[config.mk]
export PLATFORM = ihp-sg13g2
export DESIGN_NAME = riscv_instr_port_arbiter_flat
export DESIGN_NICKNAME = d
export VERILOG_FILES = /design/src/rtl/riscv_instr_port_arbiter_pkg.sv /design/src/rtl/riscv_instr_port_arbiter_if.sv /design/src/rtl/riscv_instr_port_arbiter_rr_arbiter.sv /design/src/rtl/riscv_instr_port_arbiter.sv /design/src/flat_wrapper.sv
export SDC_FILE = /design/constraint.sdc
export NUM_CORES = 1
export LEC_CHECK = 0
export BUFFER_PORTS_ARGS = -buffer_cell sg13g2_buf_4
export CORE_MARGIN = 20
export CORE_UTILIZATION = 48
export CTS_CLUSTER_SIZE = 7
export DETAILED_ROUTE_END_ITERATION = 10
export GPL_ROUTABILITY_DRIVEN = 0
export GPL_TIMING_DRIVEN = 0
export PLACE_DENSITY = 0.84
export SYNTH_ARGS = -nofsm -noshare
export SYNTH_HDL_FRONTEND = slang
export SYNTH_SLANG_ARGS = --single-unit
[constraint.sdc]
create_clock -name clk -period 1.7 [get_ports clk]
set_input_delay 0.34 -clock clk [delete_from_list [all_inputs] [get_ports clk]]
set_output_delay 0.34 -clock clk [all_outputs]
set_load 0.02 [all_outputs]
[src/rtl/riscv_instr_port_arbiter_pkg.sv]
// Shared types and limits for the instruction-port arbiter slice.
package riscv_instr_arb_pkg;

  localparam int NUM_REQ_MAX     = 8;
  localparam int OUTSTANDING_MAX = 2;

  typedef logic [2:0] owner_id_t;

  function automatic owner_id_t next_owner(owner_id_t cur, int num_req);
    return (int'(cur) == num_req - 1) ? owner_id_t'(0) : cur + owner_id_t'(1);
  endfunction

endpackage

[src/rtl/riscv_instr_port_arbiter_if.sv]
// Instruction-memory bus: req/gnt address phase plus rvalid data phase with PMP fault.
interface riscv_instr_port_arbiter_if #(
  parameter int ADDR_W = 32,
  parameter int DATA_W = 32
);
  logic              instr_req_o;
  logic [ADDR_W-1:0] instr_addr_o;
  logic              instr_gnt_i;
  logic [DATA_W-1:0] instr_rdata_i;
  logic              instr_rvalid_i;
  logic              instr_err_pmp_i;

  modport master (
    output instr_req_o, instr_addr_o,
    input  instr_gnt_i, instr_rdata_i, instr_rvalid_i, instr_err_pmp_i
  );

  modport slave (
    input  instr_req_o, instr_addr_o,
    output instr_gnt_i, instr_rdata_i, instr_rvalid_i, instr_err_pmp_i
  );
endinterface

[src/rtl/riscv_instr_port_arbiter_rr_arbiter.sv]
// Combinational round-robin picker: first asserted req at or after ptr, wrapping.
module riscv_rr_arbiter
  import riscv_instr_arb_pkg::*;
#(
  parameter int NUM_REQ = 2
) (
  input  logic [NUM_REQ-1:0] req,
  input  owner_id_t          ptr,
  output owner_id_t          sel,
  output logic               valid
);

  int idx;

  always_comb begin
    sel   = '0;
    valid = 1'b0;
    idx   = 0;
    for (int i = 0; i < NUM_REQ; i++) begin
      idx = int'(ptr) + i;
      if (idx >= NUM_REQ) idx = idx - NUM_REQ;
      for (int j = 0; j < NUM_REQ; j++) begin
        if (!valid && (j == idx) && req[j]) begin
          valid = 1'b1;
          sel   = owner_id_t'(j);
        end
      end
    end
  end

endmodule

[src/rtl/riscv_instr_port_arbiter.sv]
// Shares one instruction port among NUM_REQ fetch requesters with in-order response routing.
// INSTR_ARB_FIXED_PRIO_EN selects fixed priority (index 0 highest) instead of round-robin.
module riscv_instr_port_arbiter
  import riscv_instr_arb_pkg::*;
#(
  parameter int NUM_REQ = 2,
  parameter int ADDR_W  = 32,
  parameter int DATA_W  = 32
) (
  input  logic                           clk,
  input  logic                           rst,
  input  logic [NUM_REQ-1:0]             req_i,
  input  logic [NUM_REQ-1:0][ADDR_W-1:0] addr_i,
  output logic [NUM_REQ-1:0]             gnt_o,
  output logic [NUM_REQ-1:0]             rvalid_o,
  output logic [DATA_W-1:0]              rdata_o,
  output logic [NUM_REQ-1:0]             err_pmp_o,
  riscv_instr_port_arbiter_if.master     mem,
  output logic                           protocol_err_o
);

  logic              lock;
  owner_id_t         lock_sel;
  owner_id_t         arb_ptr;
  owner_id_t         arb_sel;
  logic              arb_valid;
  owner_id_t         sel;
  logic              req_sel;
  logic [ADDR_W-1:0] addr_sel;
  logic [ADDR_W-1:0] last_addr;
  logic              issue, accept, fault, resp, wr_idx;
  logic [1:0]        outstanding;
  owner_id_t         owner_fifo [2];

`ifdef INSTR_ARB_FIXED_PRIO_EN
  assign arb_ptr = '0;
`else
  owner_id_t rr_ptr;
  assign arb_ptr = rr_ptr;
`endif

  riscv_rr_arbiter #(.NUM_REQ(NUM_REQ)) u_rr_arbiter (
    .req   (req_i),
    .ptr   (arb_ptr),
    .sel   (arb_sel),
    .valid (arb_valid)
  );

  // A locked requester keeps the port; its address still follows addr_i live.
  always_comb begin
    sel      = lock ? lock_sel : arb_sel;
    req_sel  = 1'b0;
    addr_sel = '0;
    for (int i = 0; i < NUM_REQ; i++) begin
      if (sel == owner_id_t'(i)) begin
        req_sel  = req_i[i];
        addr_sel = addr_i[i];
      end
    end
    issue  = req_sel & ((outstanding < 2'(OUTSTANDING_MAX)) | mem.instr_rvalid_i);
    accept = issue & mem.instr_gnt_i & ~mem.instr_err_pmp_i;
    fault  = issue & mem.instr_err_pmp_i;
    resp   = mem.instr_rvalid_i & (outstanding != 2'd0);
    wr_idx = (outstanding == 2'd2) | ((outstanding == 2'd1) & ~resp);
    gnt_o     = '0;
    err_pmp_o = '0;
    rvalid_o  = '0;
    for (int i = 0; i < NUM_REQ; i++) begin
      if (sel == owner_id_t'(i)) begin
        gnt_o[i]     = accept;
        err_pmp_o[i] = fault;
      end
      if (owner_fifo[0] == owner_id_t'(i)) rvalid_o[i] = resp;
    end
  end

  assign mem.instr_req_o  = issue;
  assign mem.instr_addr_o = issue ? addr_sel : last_addr;
  assign rdata_o          = mem.instr_rdata_i;

  always_ff @(posedge clk) begin
    if (rst) begin
      lock           <= 1'b0;
      lock_sel       <= '0;
      outstanding    <= '0;
      protocol_err_o <= 1'b0;
`ifndef INSTR_ARB_FIXED_PRIO_EN
      rr_ptr         <= '0;
`endif
    end else begin
      if (accept || fault) begin
        lock <= 1'b0;
`ifndef INSTR_ARB_FIXED_PRIO_EN
        rr_ptr <= next_owner(sel, NUM_REQ);
`endif
      end else if (issue) begin
        lock     <= 1'b1;
        lock_sel <= sel;
      end else if (lock && !req_sel) begin
        lock <= 1'b0;
      end
      unique case ({accept, resp})
        2'b10:   outstanding <= outstanding + 2'd1;
        2'b01:   outstanding <= outstanding - 2'd1;
        default: outstanding <= outstanding;
      endcase
      if (mem.instr_rvalid_i && (outstanding == 2'd0)) protocol_err_o <= 1'b1;
    end
  end

  // Owner FIFO and held address are data only; outstanding qualifies their use.
  always_ff @(posedge clk) begin
    if (issue) last_addr <= addr_sel;
    if (resp) owner_fifo[0] <= owner_fifo[1];
    if (accept) owner_fifo[wr_idx] <= sel;
  end

endmodule

[src/flat_wrapper.sv]
// flat-port wrapper written by rule: the top's interface ports become plain ports
module riscv_instr_port_arbiter_flat import riscv_instr_arb_pkg::*;
#(
  parameter int NUM_REQ = 2,
  parameter int ADDR_W  = 32,
  parameter int DATA_W  = 32
)
  (clk, rst, req_i, addr_i, gnt_o, rvalid_o, rdata_o, err_pmp_o, protocol_err_o, mem_instr_req_o, mem_instr_addr_o, mem_instr_gnt_i, mem_instr_rdata_i, mem_instr_rvalid_i, mem_instr_err_pmp_i);
  riscv_instr_port_arbiter_if #(.ADDR_W(ADDR_W), .DATA_W(DATA_W)) mem_i ();
  input  logic clk;
  input  logic rst;
  input  logic [NUM_REQ-1:0] req_i;
  input  logic [NUM_REQ-1:0][ADDR_W-1:0] addr_i;
  output logic [NUM_REQ-1:0] gnt_o;
  output logic [NUM_REQ-1:0] rvalid_o;
  output logic [DATA_W-1:0] rdata_o;
  output logic [NUM_REQ-1:0] err_pmp_o;
  output logic protocol_err_o;
  output wire logic [$bits(mem_i.instr_req_o)-1:0] mem_instr_req_o;
  output wire logic [$bits(mem_i.instr_addr_o)-1:0] mem_instr_addr_o;
  input wire logic [$bits(mem_i.instr_gnt_i)-1:0] mem_instr_gnt_i;
  input wire logic [$bits(mem_i.instr_rdata_i)-1:0] mem_instr_rdata_i;
  input wire logic [$bits(mem_i.instr_rvalid_i)-1:0] mem_instr_rvalid_i;
  input wire logic [$bits(mem_i.instr_err_pmp_i)-1:0] mem_instr_err_pmp_i;
  assign mem_instr_req_o = mem_i.instr_req_o;
  assign mem_instr_addr_o = mem_i.instr_addr_o;
  assign mem_i.instr_gnt_i = mem_instr_gnt_i;
  assign mem_i.instr_rdata_i = mem_instr_rdata_i;
  assign mem_i.instr_rvalid_i = mem_instr_rvalid_i;
  assign mem_i.instr_err_pmp_i = mem_instr_err_pmp_i;
  riscv_instr_port_arbiter #(.NUM_REQ(NUM_REQ), .ADDR_W(ADDR_W), .DATA_W(DATA_W)) u_core (.clk(clk), .rst(rst), .req_i(req_i), .addr_i(addr_i), .gnt_o(gnt_o), .rvalid_o(rvalid_o), .rdata_o(rdata_o), .err_pmp_o(err_pmp_o), .mem(mem_i), .protocol_err_o(protocol_err_o));
endmodule
==> out/metrics.yaml, run 1 <==
detailed_routing:
  wl_metal3_um: 8700
  firstDrtPassIters: 5
  drtAntennaViolNets: 0
  wl_metal2_um: 11300
  dr_wl_metal4_um: 2410
  wl_per_cell_um: 34.7
  viasPerCell: 6.37
  route.vias.total: 4105
  routed_wl_um: 22400
  drtIter0Drc: 428
  drcViolationCount: 0
sta:
  period_needed_ns: 1.93
  max_freq_mhz: 518
  hold_viol: 0
  worstMarginPinSlew_ns: 0.263
  slew_viol_final: 0
  setup_violations: 36
  rsz0062_at_grt: "true"
  min_period_over_period_pct: 114
  drv_fanout: 0
  slew_headroom_pct: 89.5
  setup_ws_ns: -0.230
  clock_skew_ns: 0.0122
final_layout:
  areaGrowthSynthToFinish_pct: 77.6
  antenna_cells: 0
  finalInstanceArea_um2: 9870
  layout_commonest_cell: "buf_4"
  utilization_pct: 90.4
  layout_common_cells: "buf_4, buf_1, tiehi"
  drive_gt1_share_pct: 40.2
  fin_nets: 748
yosys:
  syn_area_per_cell_um2: 15.4
  synth_cell_types: 26
  ys_seq_elements: 47
  yosysWarningCount: 1
  netlist_instances: 360
  synth_top_cell_area_share_pct: 41.4
  synth_area_um2: 5560
  seq_area_frac_synth_pct: 41.4
  ys.flop_type: "dfrbpq_1"
  synth_top_cell_by_area: "dfrbpq_1"
  synth_area_leaders: "dfrbpq_1, mux2_1, a221oi_1"
setup_path:
  arrival_ns: 1.59
  slowest_delay_ns: 0.23
  cp_slowest_cell: "dfrbpq_2"
  cpMostUsedCell: "buf_16"
  path_max_fanout: 8
  critPathBufInv: 6
  cp.required_ns: 1.36
  worstPathCellList: "and2_1, a22oi_1, a221oi_1, buf_2, buf_8, buf_16, buf_16, buf_16, a21oi_2, buf_8"
  crit_type: "register to primary output"
  cp_top_family: "buffers and inverters"
  endpoint_kind: "primary output"
  critPathLaunchType: "register"
clock_network:
  cts_hold_buf: 0
  cts_tree: "built"
  clock-sinks: 47
  cts_max_level: 3
  clk_latency_ns: 0.25
  root_buffer: "buf_4"
  clk_pin_slew_worst_paths_ns: 0.06
  cts_inserted_buffers: 9
  cts_max_path_buffers: 2
global_route:
  grt_max_degree: 9
  grt_pass1_vias: 3806
  grt_overflow_total: 0
  grt_pass1_wl_um: 29400
  antenna_found_initial: 0
  grtUsageTotal_pct: 12.3
power:
  vdd_drop_max_mv: 2.60
  pwr_density_cell_nw_per_um2: 337
  power_leakage_uw: 0.187
place:
  dp_hpwl_um: 13600
  port-buffer-count: 142
  dpl_cell_area_um2: 8130
status:
  failed_checks: "setup timing"
  status: "finished, violations left"
floorplanning:
  placementRows: 27
  core_um2: 10900
  io_pins: 175
  die_x_um: 148
  taps: 0
  die-area_um2: 21800
  initial_utilization_pct: 50.9
  fp.dieH_um: 148
worst_hold_path:
  hold_path_class: "input pin to register"
job:
  drv_cap: 0
==> cell usage after synthesis (2+ instances only) <==
master	n
nor3_2	2
and2_1	38
a22oi_1	2
nand2b_1	7
nand2_1	6
inv_1	4
buf_8	2
a21oi_1	41
a21o_1	3
o21ai_1	8
or2_1	3
buf_2	11
nand3_1	8
mux2_1	34
and3_1	3
nor3_1	2
nor2_1	40
nand4_1	5
nor4_1	3
buf_1	45
dfrbpq_1	47
nor2b_1	6
a221oi_1	37
==> final cells by class <==
| cell class | count | area (um^2) |
|---|---|---|
| Sequential cell | 47 | 2310 |
| Inverter | 5 | 32.7 |
| Tie cell | 47 | 341 |
| Timing Repair Buffer | 231 | 3420 |
| Multi-Input combinational cell | 249 | 3010 |
| Buffer | 55 | 626 |
| Clock buffer | 9 | 131 |
| Clock inverter | 1 | 5.44 |
| Fill cell | 289 | 1050 |
==> power by group <==
group | switching [uW] | total (uW) | internal (uW)
registers | 52.6 | 1700 | 1650
clock network | 276 | 473 | 197
logic | 509 | 1150 | 643
==> worst register-to-register path: stages, from the launching register on <==
cell and delay [ns]:
dfrbpq_2 0.23, and2_1 0.12, a22oi_1 0.10, a221oi_1 0.22
buf_2 0.18, buf_8 0.10, buf_16 0.08, buf_16 0.07
buf_16 0.07, a21oi_2 0.07, buf_1 0.09, buf_1 0.07
buf_1 0.07, buf_2 0.07, buf_2 0.07, buf_2 0.07
buf_1 0.06
==> sequential cells by signal (all words and copies together) (netlist names) <==
register / count
u_core.lock: 1
u_core.lock_sel: 3
u_core.last_addr: 32
u_core.arb_ptr: 2
u_core.owner_fifo: 6
u_core.protocol_err_o: 1
u_core.outstanding: 2
==> through the flow <==
step / worst slack (ns) / total power [uW] / setup TNS [ns] / cells / hold slack (ns)
6_report: -0.230 / 3330 / -6.94 / 644 / 0.257
5_1_grt: -0.312 / 3440 / -9.14 / 644 / 0.247
4_1_cts: -0.133 / 3190 / -3.63 / 634 / 0.259
3_5_place_dp: -0.645 / 2480 / -22.87 / 573 / 0.281
3_3_place_gp: -0.148 / 2440 / -3.90 / 548 / 0.265
2_1_floorplan: 0.119 / 2080 / 0 / 406 / 0.253
==> routing by layer <==
layer,up-vias,track usage (%),share of wire [%]
Metal1,1835,-,-
Metal2,1947,34.2,50
Metal3,321,16.8,39
Metal4,2,0.362,11
Metal5,-,0,0.013
==> final timing paths <==
| check | depth (start not counted) | slack, ns | start | end |
|---|---|---|---|---|
| worst min-delay path | 2 | 0.26 | rst | u_core.arb_ptr[0] |
| worst max register to register | 16 | -0.15 | u_core.lock_sel[0] | u_core.last_addr[27] |
| worst min register to register | 2 | 0.30 | u_core.protocol_err_o | u_core.protocol_err_o |
| worst max-delay path | 10 | -0.23 | u_core.lock_sel[0] | mem_instr_addr_o[29] |
==> kinds of logic (layout without fill, tap and decap cells) <==
family / count (synthesis) / count (layout) / synth area share (%)
muxes: 34 / 34 / 11.1
DFF: 47 / 47 / 41.4
other: 1 / 47 / 0.131
AOI/OAI and AO/OA: 91 / 91 / 18.7
buffers and inverters: 63 / 301 / 9.04
and+or+nand+nor: 124 / 124 / 19.6
==> timing repair <==
item                       in CTS  in global routing
cloned                          0                  0
setup buffers                  62                 24
gates resized for setup       135                 30
pin swaps                      11                 11
setup endpoints to repair      69                 40
No activity file was read; power rests on OpenSTA's default activity.
==> run 2: changes to the inputs <==
- SETUP_SLACK_MARGIN: not set -> 0.2
==> run 2 against run 1 <==
  * The flow still finishes with violations (setup timing)
  * Non-clock buffer count fell by 11
  * Sequential share of layout area about the same
  * First-iteration DRC count down 18%
  * Wire length is 12% lower
  * Design area down 0.22%
  * Die area unchanged
  * Largest cell class unchanged
==> out/metrics.yaml, run 2 (synthesis results as in run 1) <==
status:
  status: "finished, violations left"  # unchanged
  failed_checks: "setup timing"  # unchanged
setup_path:
  arrival_ns: 2.13  # was 1.59 ns
  endpoint_kind: "register"  # was primary output
  crit_type: "register to register"  # was register to primary output
  cp.required_ns: 1.82  # was 1.36 ns
  r2r_slack_ns: -0.31  # was -0.15 ns
  critPathLaunchType: "register"  # unchanged
  path_max_fanout: 8  # unchanged
final_layout:
  fin_nets: 737  # was 748
  layout_commonest_cell: "buf_4"  # unchanged
  finalInstanceArea_um2: 9850  # was 9870 um^2
  antenna_cells: 0  # unchanged
  fin_cells: 633  # was 644
  largest_reg_flops: 32  # unchanged
  drive_gt1_share_pct: 40.3  # was 40.2%
  top_register: "u_core.last_addr"  # unchanged
  areaGrowthSynthToFinish_pct: 77.2  # was 77.6%
  largestRegisters: "u_core.last_addr x32, u_core.owner_fifo x6, u_core.lock_sel x3"  # unchanged
  layout_common_cells: "buf_4, buf_1, tiehi"  # unchanged
  utilization_pct: 90.2  # was 90.4%
floorplanning:
  fp.dieH_um: 148  # unchanged
  core_um2: 10900  # unchanged
  initial_utilization_pct: 50.9  # unchanged
  taps: 0  # unchanged
  die_x_um: 148  # unchanged
  die-area_um2: 21800  # unchanged
  placementRows: 27  # unchanged
  io_pins: 175  # unchanged
detailed_routing:
  firstDrtPassIters: 5  # unchanged
  viasPerCell: 6.15  # was 6.37
  routed_wl_um: 19800  # was 22400 um
  route.vias.total: 3893  # was 4105
  wl_per_cell_um: 31.3  # was 34.7 um
  drtIter0Drc: 351  # was 428
  drcViolationCount: 0  # unchanged
  drtAntennaViolNets: 0  # unchanged
global_route:
  grt_max_degree: 9  # unchanged
  grtUsageTotal_pct: 11.2  # was 12.3%
  grt_pass1_wl_um: 26800  # was 29400 um
  antenna_found_initial: 0  # unchanged
  grt_overflow_total: 0  # unchanged
  grt_pass1_vias: 3639  # was 3806
clock_network:
  cts_inserted_buffers: 9  # unchanged
  clock-sinks: 47  # unchanged
  root_buffer: "buf_4"  # unchanged
  cts_max_level: 3  # unchanged
  clk_latency_ns: 0.24  # was 0.25 ns
  clk_pin_slew_worst_paths_ns: 0.05  # was 0.06 ns
  cts_tree: "built"  # unchanged
  cts_max_path_buffers: 2  # unchanged
sta:
  worstMarginPinSlew_ns: 0.232  # was 0.263 ns
  slew_headroom_pct: 90.7  # was 89.5%
  hold_viol: 0  # unchanged
  clock_skew_ns: 0.00612  # was 0.0122 ns
  min_period_over_period_pct: 118  # was 114%
  drv_fanout: 0  # unchanged
  tns_ns: -8.15  # was -6.94 ns
  setup_ws_ns: -0.309  # was -0.230 ns
  max_freq_mhz: 498  # was 518 MHz
  period_needed_ns: 2.01  # was 1.93 ns
  setup_violations: 37  # was 36
  slew_viol_final: 0  # unchanged
  rsz0062_at_grt: "true"  # unchanged
place:
  dpl_cell_area_um2: 8280  # was 8130 um^2
  port-buffer-count: 142  # unchanged
  dp_hpwl_um: 13400  # was 13600 um
  dpl.cell_count: 573  # unchanged
  dp_slack_ns: -0.699  # was -0.645 ns
power:
  pwr_density_cell_nw_per_um2: 331  # was 337 nW/um^2
  vdd_drop_max_mv: 4.18  # was 2.60 mV
  power_leakage_uw: 0.188  # was 0.187 uW
worst_hold_path:
  hold_path_class: "input pin to register"  # unchanged
job:
  drv_cap: 0  # unchanged
-- run 2: changes by cell type in the layout (fill, tap and decap cells not counted), sizes merged --
cell  delta
buf     -11
-- run 2: worst max-delay path: stages (launching register included) --
cell	delay, ns
dfrbpq_2	0.19
buf_8	0.08
buf_16	0.07
and2_1	0.09
a22oi_1	0.15
a221oi_1	0.12
buf_2	0.14
buf_8	0.10
buf_16	0.08
buf_16	0.07
buf_16	0.08
a21oi_2	0.08
buf_1	0.09
buf_1	0.06
buf_1	0.07
buf_1	0.08
buf_1	0.08
buf_1	0.07
buf_1	0.06
buf_1	0.06
buf_1	0.07
-- run 2: power by group --
part,internal (uW),switching [uW]
combinational,626,475
clock,197,259
sequential,1650,48.9
total,2470,784
-- run 2: path summary, 6_finish.rpt --
path,from,endpoint,cells after the start
max reg2reg,u_core.lock,u_core.last_addr[6],20
min reg2reg,u_core.owner_fifo[1][2],u_core.owner_fifo[1][2],1
max,u_core.lock,u_core.last_addr[6],20
min,rst,u_core.arb_ptr[0],2
-- run 2: timing repair --
item	4_1_cts	5_1_grt
setup buffers	31	19
setup endpoints to repair	75	42
hold buffers	0	0
pin swaps	10	9
gates resized for setup	112	26
-- run 2: area by class of cell --
| type | instances | area, um^2 |
|---|---|---|
| fill | 311 | 1080 |
| inverter | 5 | 39.9 |
| timing repair buffer | 217 | 3340 |
| clock inverter | 1 | 5.44 |
| sequential | 47 | 2300 |
| clock buffer | 9 | 131 |
| buffer | 58 | 668 |
| tie | 47 | 341 |
| multi-input combinational | 249 | 3020 |
-- run 2: through the flow --
stage / total power, uW / hold WS, ns
6_report: 3260 / 0.279
3_3_place_gp: 2470 / 0.274
4_1_cts: 3150 / 0.257
3_5_place_dp: 2500 / 0.278
5_1_grt: 3360 / 0.249
2_1_floorplan: 2110 / 0.262
-- run 2: metal layers --
layer   GRT usage [%]  part of all wire, %  vias up  wire length (um)
Metal1              -                    -     1808                 -
Metal2           32.1                   55     1838             11000
Metal3           14.8                   37      237              7380
Metal4          0.192                  7.2       10              1430
Metal5              0                 0.14        -                27
==> run 3: changes to the inputs <==
- CORE_UTILIZATION: 48 -> 43
- PLACE_DENSITY: 0.84 -> 0.8
- RECOVER_POWER: not set -> 100
- clock period: 1.7 -> 1.6 ns (I/O delays scaled with it)
==> run 3 against run 2 <==
  * The flow still finishes with violations (setup timing)
  * Combinational power grew 12%
  * Utilization shrank 7.9 points
  * Clock power grew 7.5%
  * Largest cell class unchanged
  * Largest power group unchanged
  * Global-route usage shrank 1.1 points
  * Hold slack lost 0.027 ns
  * Sequential share of layout area shrank 0.86 points
  * Power grew 8.0%
  * Clock-buffer cell count is the same
  * Wire length grew 0.73%
  * Final cell count grew 8.5%
  * Sequential power grew 6%
  * Clock skew grew 0.0037 ns
==> out/metrics.yaml, run 3 (synthesis results as in run 1) <==
worst_hold_path:
  min_path_cells: 2  # unchanged
  worstHoldStart: "rst"  # unchanged
  holdPathEnd: "u_core.arb_ptr[0]"  # unchanged
  hold_path_class: "input pin to register"  # unchanged
setup_path:
  reg2reg_to: "u_core.last_addr[13]"  # was u_core.last_addr[6]
  cp.required_ns: 1.28  # was 1.82 ns
  path_max_fanout: 5  # was 8
  r2r-start: "u_core.lock"  # unchanged
  reg2reg_depth: 21  # was 20
  arrival_ns: 1.59  # was 2.13 ns
  r2r_slack_ns: -0.30  # was -0.31 ns
  critPathLaunchType: "register"  # unchanged
  endpoint_kind: "primary output"  # was register
  crit_type: "register to primary output"  # was register to register
final_layout:
  fillCellCount: 465  # was 311
  multi_input_area_um2: 3030  # was 3020 um^2
  register_area_um2: 2300  # about the same
  layout_common_cells: "buf_1, buf_4, dfrbpq_1, tiehi"  # was buf_4, buf_1, tiehi
  largestRegisters: "u_core.last_addr x32, u_core.owner_fifo x6, u_core.lock_sel x3"  # unchanged
  areaGrowthSynthToFinish_pct: 83.8  # was 77.2%
  drive_gt1_share_pct: 35.8  # was 40.3%
  top_register: "u_core.last_addr"  # unchanged
  fin_nets: 791  # was 737
  largest_reg_flops: 32  # unchanged
  antenna_cells: 0  # unchanged
  layout_commonest_cell: "buf_1"  # was buf_4
global_route:
  antenna_found_initial: 0  # unchanged
  grt_pass1_vias: 3690  # was 3639
  grt_max_degree: 9  # unchanged
  grtUsageTotal_pct: 10.1  # was 11.2%
  grt_overflow_total: 0  # unchanged
  grt_pass1_wl_um: 26700  # was 26800 um
power:
  p_clk_share_pct: 13.9  # was 14.0%
  pwr_density_cell_nw_per_um2: 345  # was 331 nW/um^2
  power_leakage_uw: 0.251  # was 0.188 uW
  swShare_pct: 24.1  # about the same
  vdd_drop_max_mv: 8.08  # was 4.18 mV
  p_switching_uw: 848  # was 784 uW
  p_comb_share_pct: 35.0  # was 33.8%
  p_seq_share_pct: 51.1  # was 52.2%
  p_int_uw: 2670  # was 2470 uW
job:
  drv_cap: 0  # unchanged
floorplanning:
  core_um2: 12400  # was 10900 um^2
  die_x_um: 154  # was 148 um
  io_pins: 175  # unchanged
  fp.dieH_um: 154  # was 148 um
  initial_utilization_pct: 44.8  # was 50.9%
  taps: 0  # unchanged
  die-area_um2: 23600  # was 21800 um^2
  placementRows: 29  # was 27
status:
  failed_checks: "setup timing"  # unchanged
  status: "finished, violations left"  # unchanged
sta:
  clock_skew_ns: 0.00982  # was 0.00612 ns
  setup_violations: 39  # was 37
  rsz0062_at_grt: "true"  # unchanged
  slew_headroom_pct: 90.1  # was 90.7%
  setup_ws_ns: -0.305  # was -0.309 ns
  min_period_over_period_pct: 119
  hold_viol: 0  # unchanged
  slew_viol_final: 0  # unchanged
  drv_fanout: 0  # unchanged
  worstMarginPinSlew_ns: 0.248  # was 0.232 ns
  tns_ns: -9.76  # was -8.15 ns
  hold_ws_ns: 0.252  # was 0.279 ns
  period_needed_ns: 1.91
  max_freq_mhz: 525
detailed_routing:
  wl_per_cell_um: 29.0  # was 31.3 um
  firstDrtPassIters: 5  # unchanged
  viasPerCell: 5.73  # was 6.15
  wl_metal3_um: 8000  # was 7380 um
  drtIter0Drc: 297  # was 351
  drtAntennaViolNets: 0  # unchanged
  wl_metal2_um: 10600  # was 11000 um
  routed_wl_um: 19900  # was 19800 um
  drcViolationCount: 0  # unchanged
  dr_wl_metal4_um: 1290  # was 1430 um
  route.vias.total: 3937  # was 3893
clock_network:
  cts_tree: "built"  # unchanged
  clock-sinks: 47  # unchanged
  cts_max_level: 3  # unchanged
  clk_latency_ns: 0.24  # about the same
  root_buffer: "buf_4"  # unchanged
  cts_inserted_buffers: 9  # unchanged
  clk_pin_slew_worst_paths_ns: 0.06  # was 0.05 ns
  cts_max_path_buffers: 2  # unchanged
place:
  dp_slack_ns: -0.779  # was -0.699 ns
  port-buffer-count: 142  # unchanged
  dp_hpwl_um: 13200  # was 13400 um
run 3: changes by cell type in the layout (fill, tap and decap cells not counted), sizes merged:
cell,before,now
buf,284,338
run 3: critical path, cell delays in order (launching register included):
cell      delay (ns)
dfrbpq_1        0.19
buf_8           0.08
buf_16          0.07
inv_4           0.03
buf_8           0.07
o21ai_1         0.06
a221oi_1        0.16
buf_2           0.14
buf_8           0.09
buf_16          0.07
buf_2           0.08
buf_8           0.07
nor2_1          0.04
a21oi_2         0.09
buf_8           0.10
run 3: metrics by stage:
step | power (uW) | std cells | util (%) | cell area (um^2)
2_1_floorplan | 2240 | 406 | - | 6030
3_3_place_gp | 2620 | 548 | 65.2 | 8090
3_5_place_dp | 2660 | 573 | 66.6 | 8280
4_1_cts | 3370 | 644 | 78.2 | 9710
5_1_grt | 3650 | 687 | 82.3 | 10200
6_report | 3520 | 687 | 82.3 | 10200
run 3: metal layers:
layer / part of all wire (%) / track usage (%)
Metal2: 53 / 26.9
Metal3: 40 / 14.7
Metal4: 6.5 / 0.388
Metal5: 0.19 / 0
run 3: area by class of cell:
type / count / area share [%]
plain buffers: 58 / 6.45
clock buffers: 9 / 1.28
clock inverters: 1 / 0.0533
inverters: 5 / 0.320
multi-input cells: 249 / 29.7
flip-flops and latches: 47 / 22.5
tie cells: 47 / 3.34
repair buffers: 271 / 36.4
run 3: power by group through the flow:
stage,sequential [uW],clock [uW],combinational (uW)
detailed placement,1810,0,850
global route,1810,536,1300
global placement,1800,0,817
floorplan,1800,0,442
CTS,1790,492,1090
finish,1800,490,1230
run 3: how the worst max path moves through the flow:
stage                 from              endpoint
3_5_place_dp   u_core.lock  mem_instr_addr_o[13]
3_3_place_gp      req_i[1]  mem_instr_addr_o[14]
5_1_grt        u_core.lock   mem_instr_addr_o[1]
6_report       u_core.lock   mem_instr_addr_o[1]
2_1_floorplan     req_i[1]          err_pmp_o[0]
4_1_cts        u_core.lock  mem_instr_addr_o[13]
run 3: what timing repair did:
item / in CTS / in global routing
setup buffers: 61 / 43
endpoints found under the hold margin: 0 / 0
gates resized for setup: 107 / 61
pin swaps: 18 / 20
setup endpoints to repair: 79 / 50
hold buffers: 0 / 0
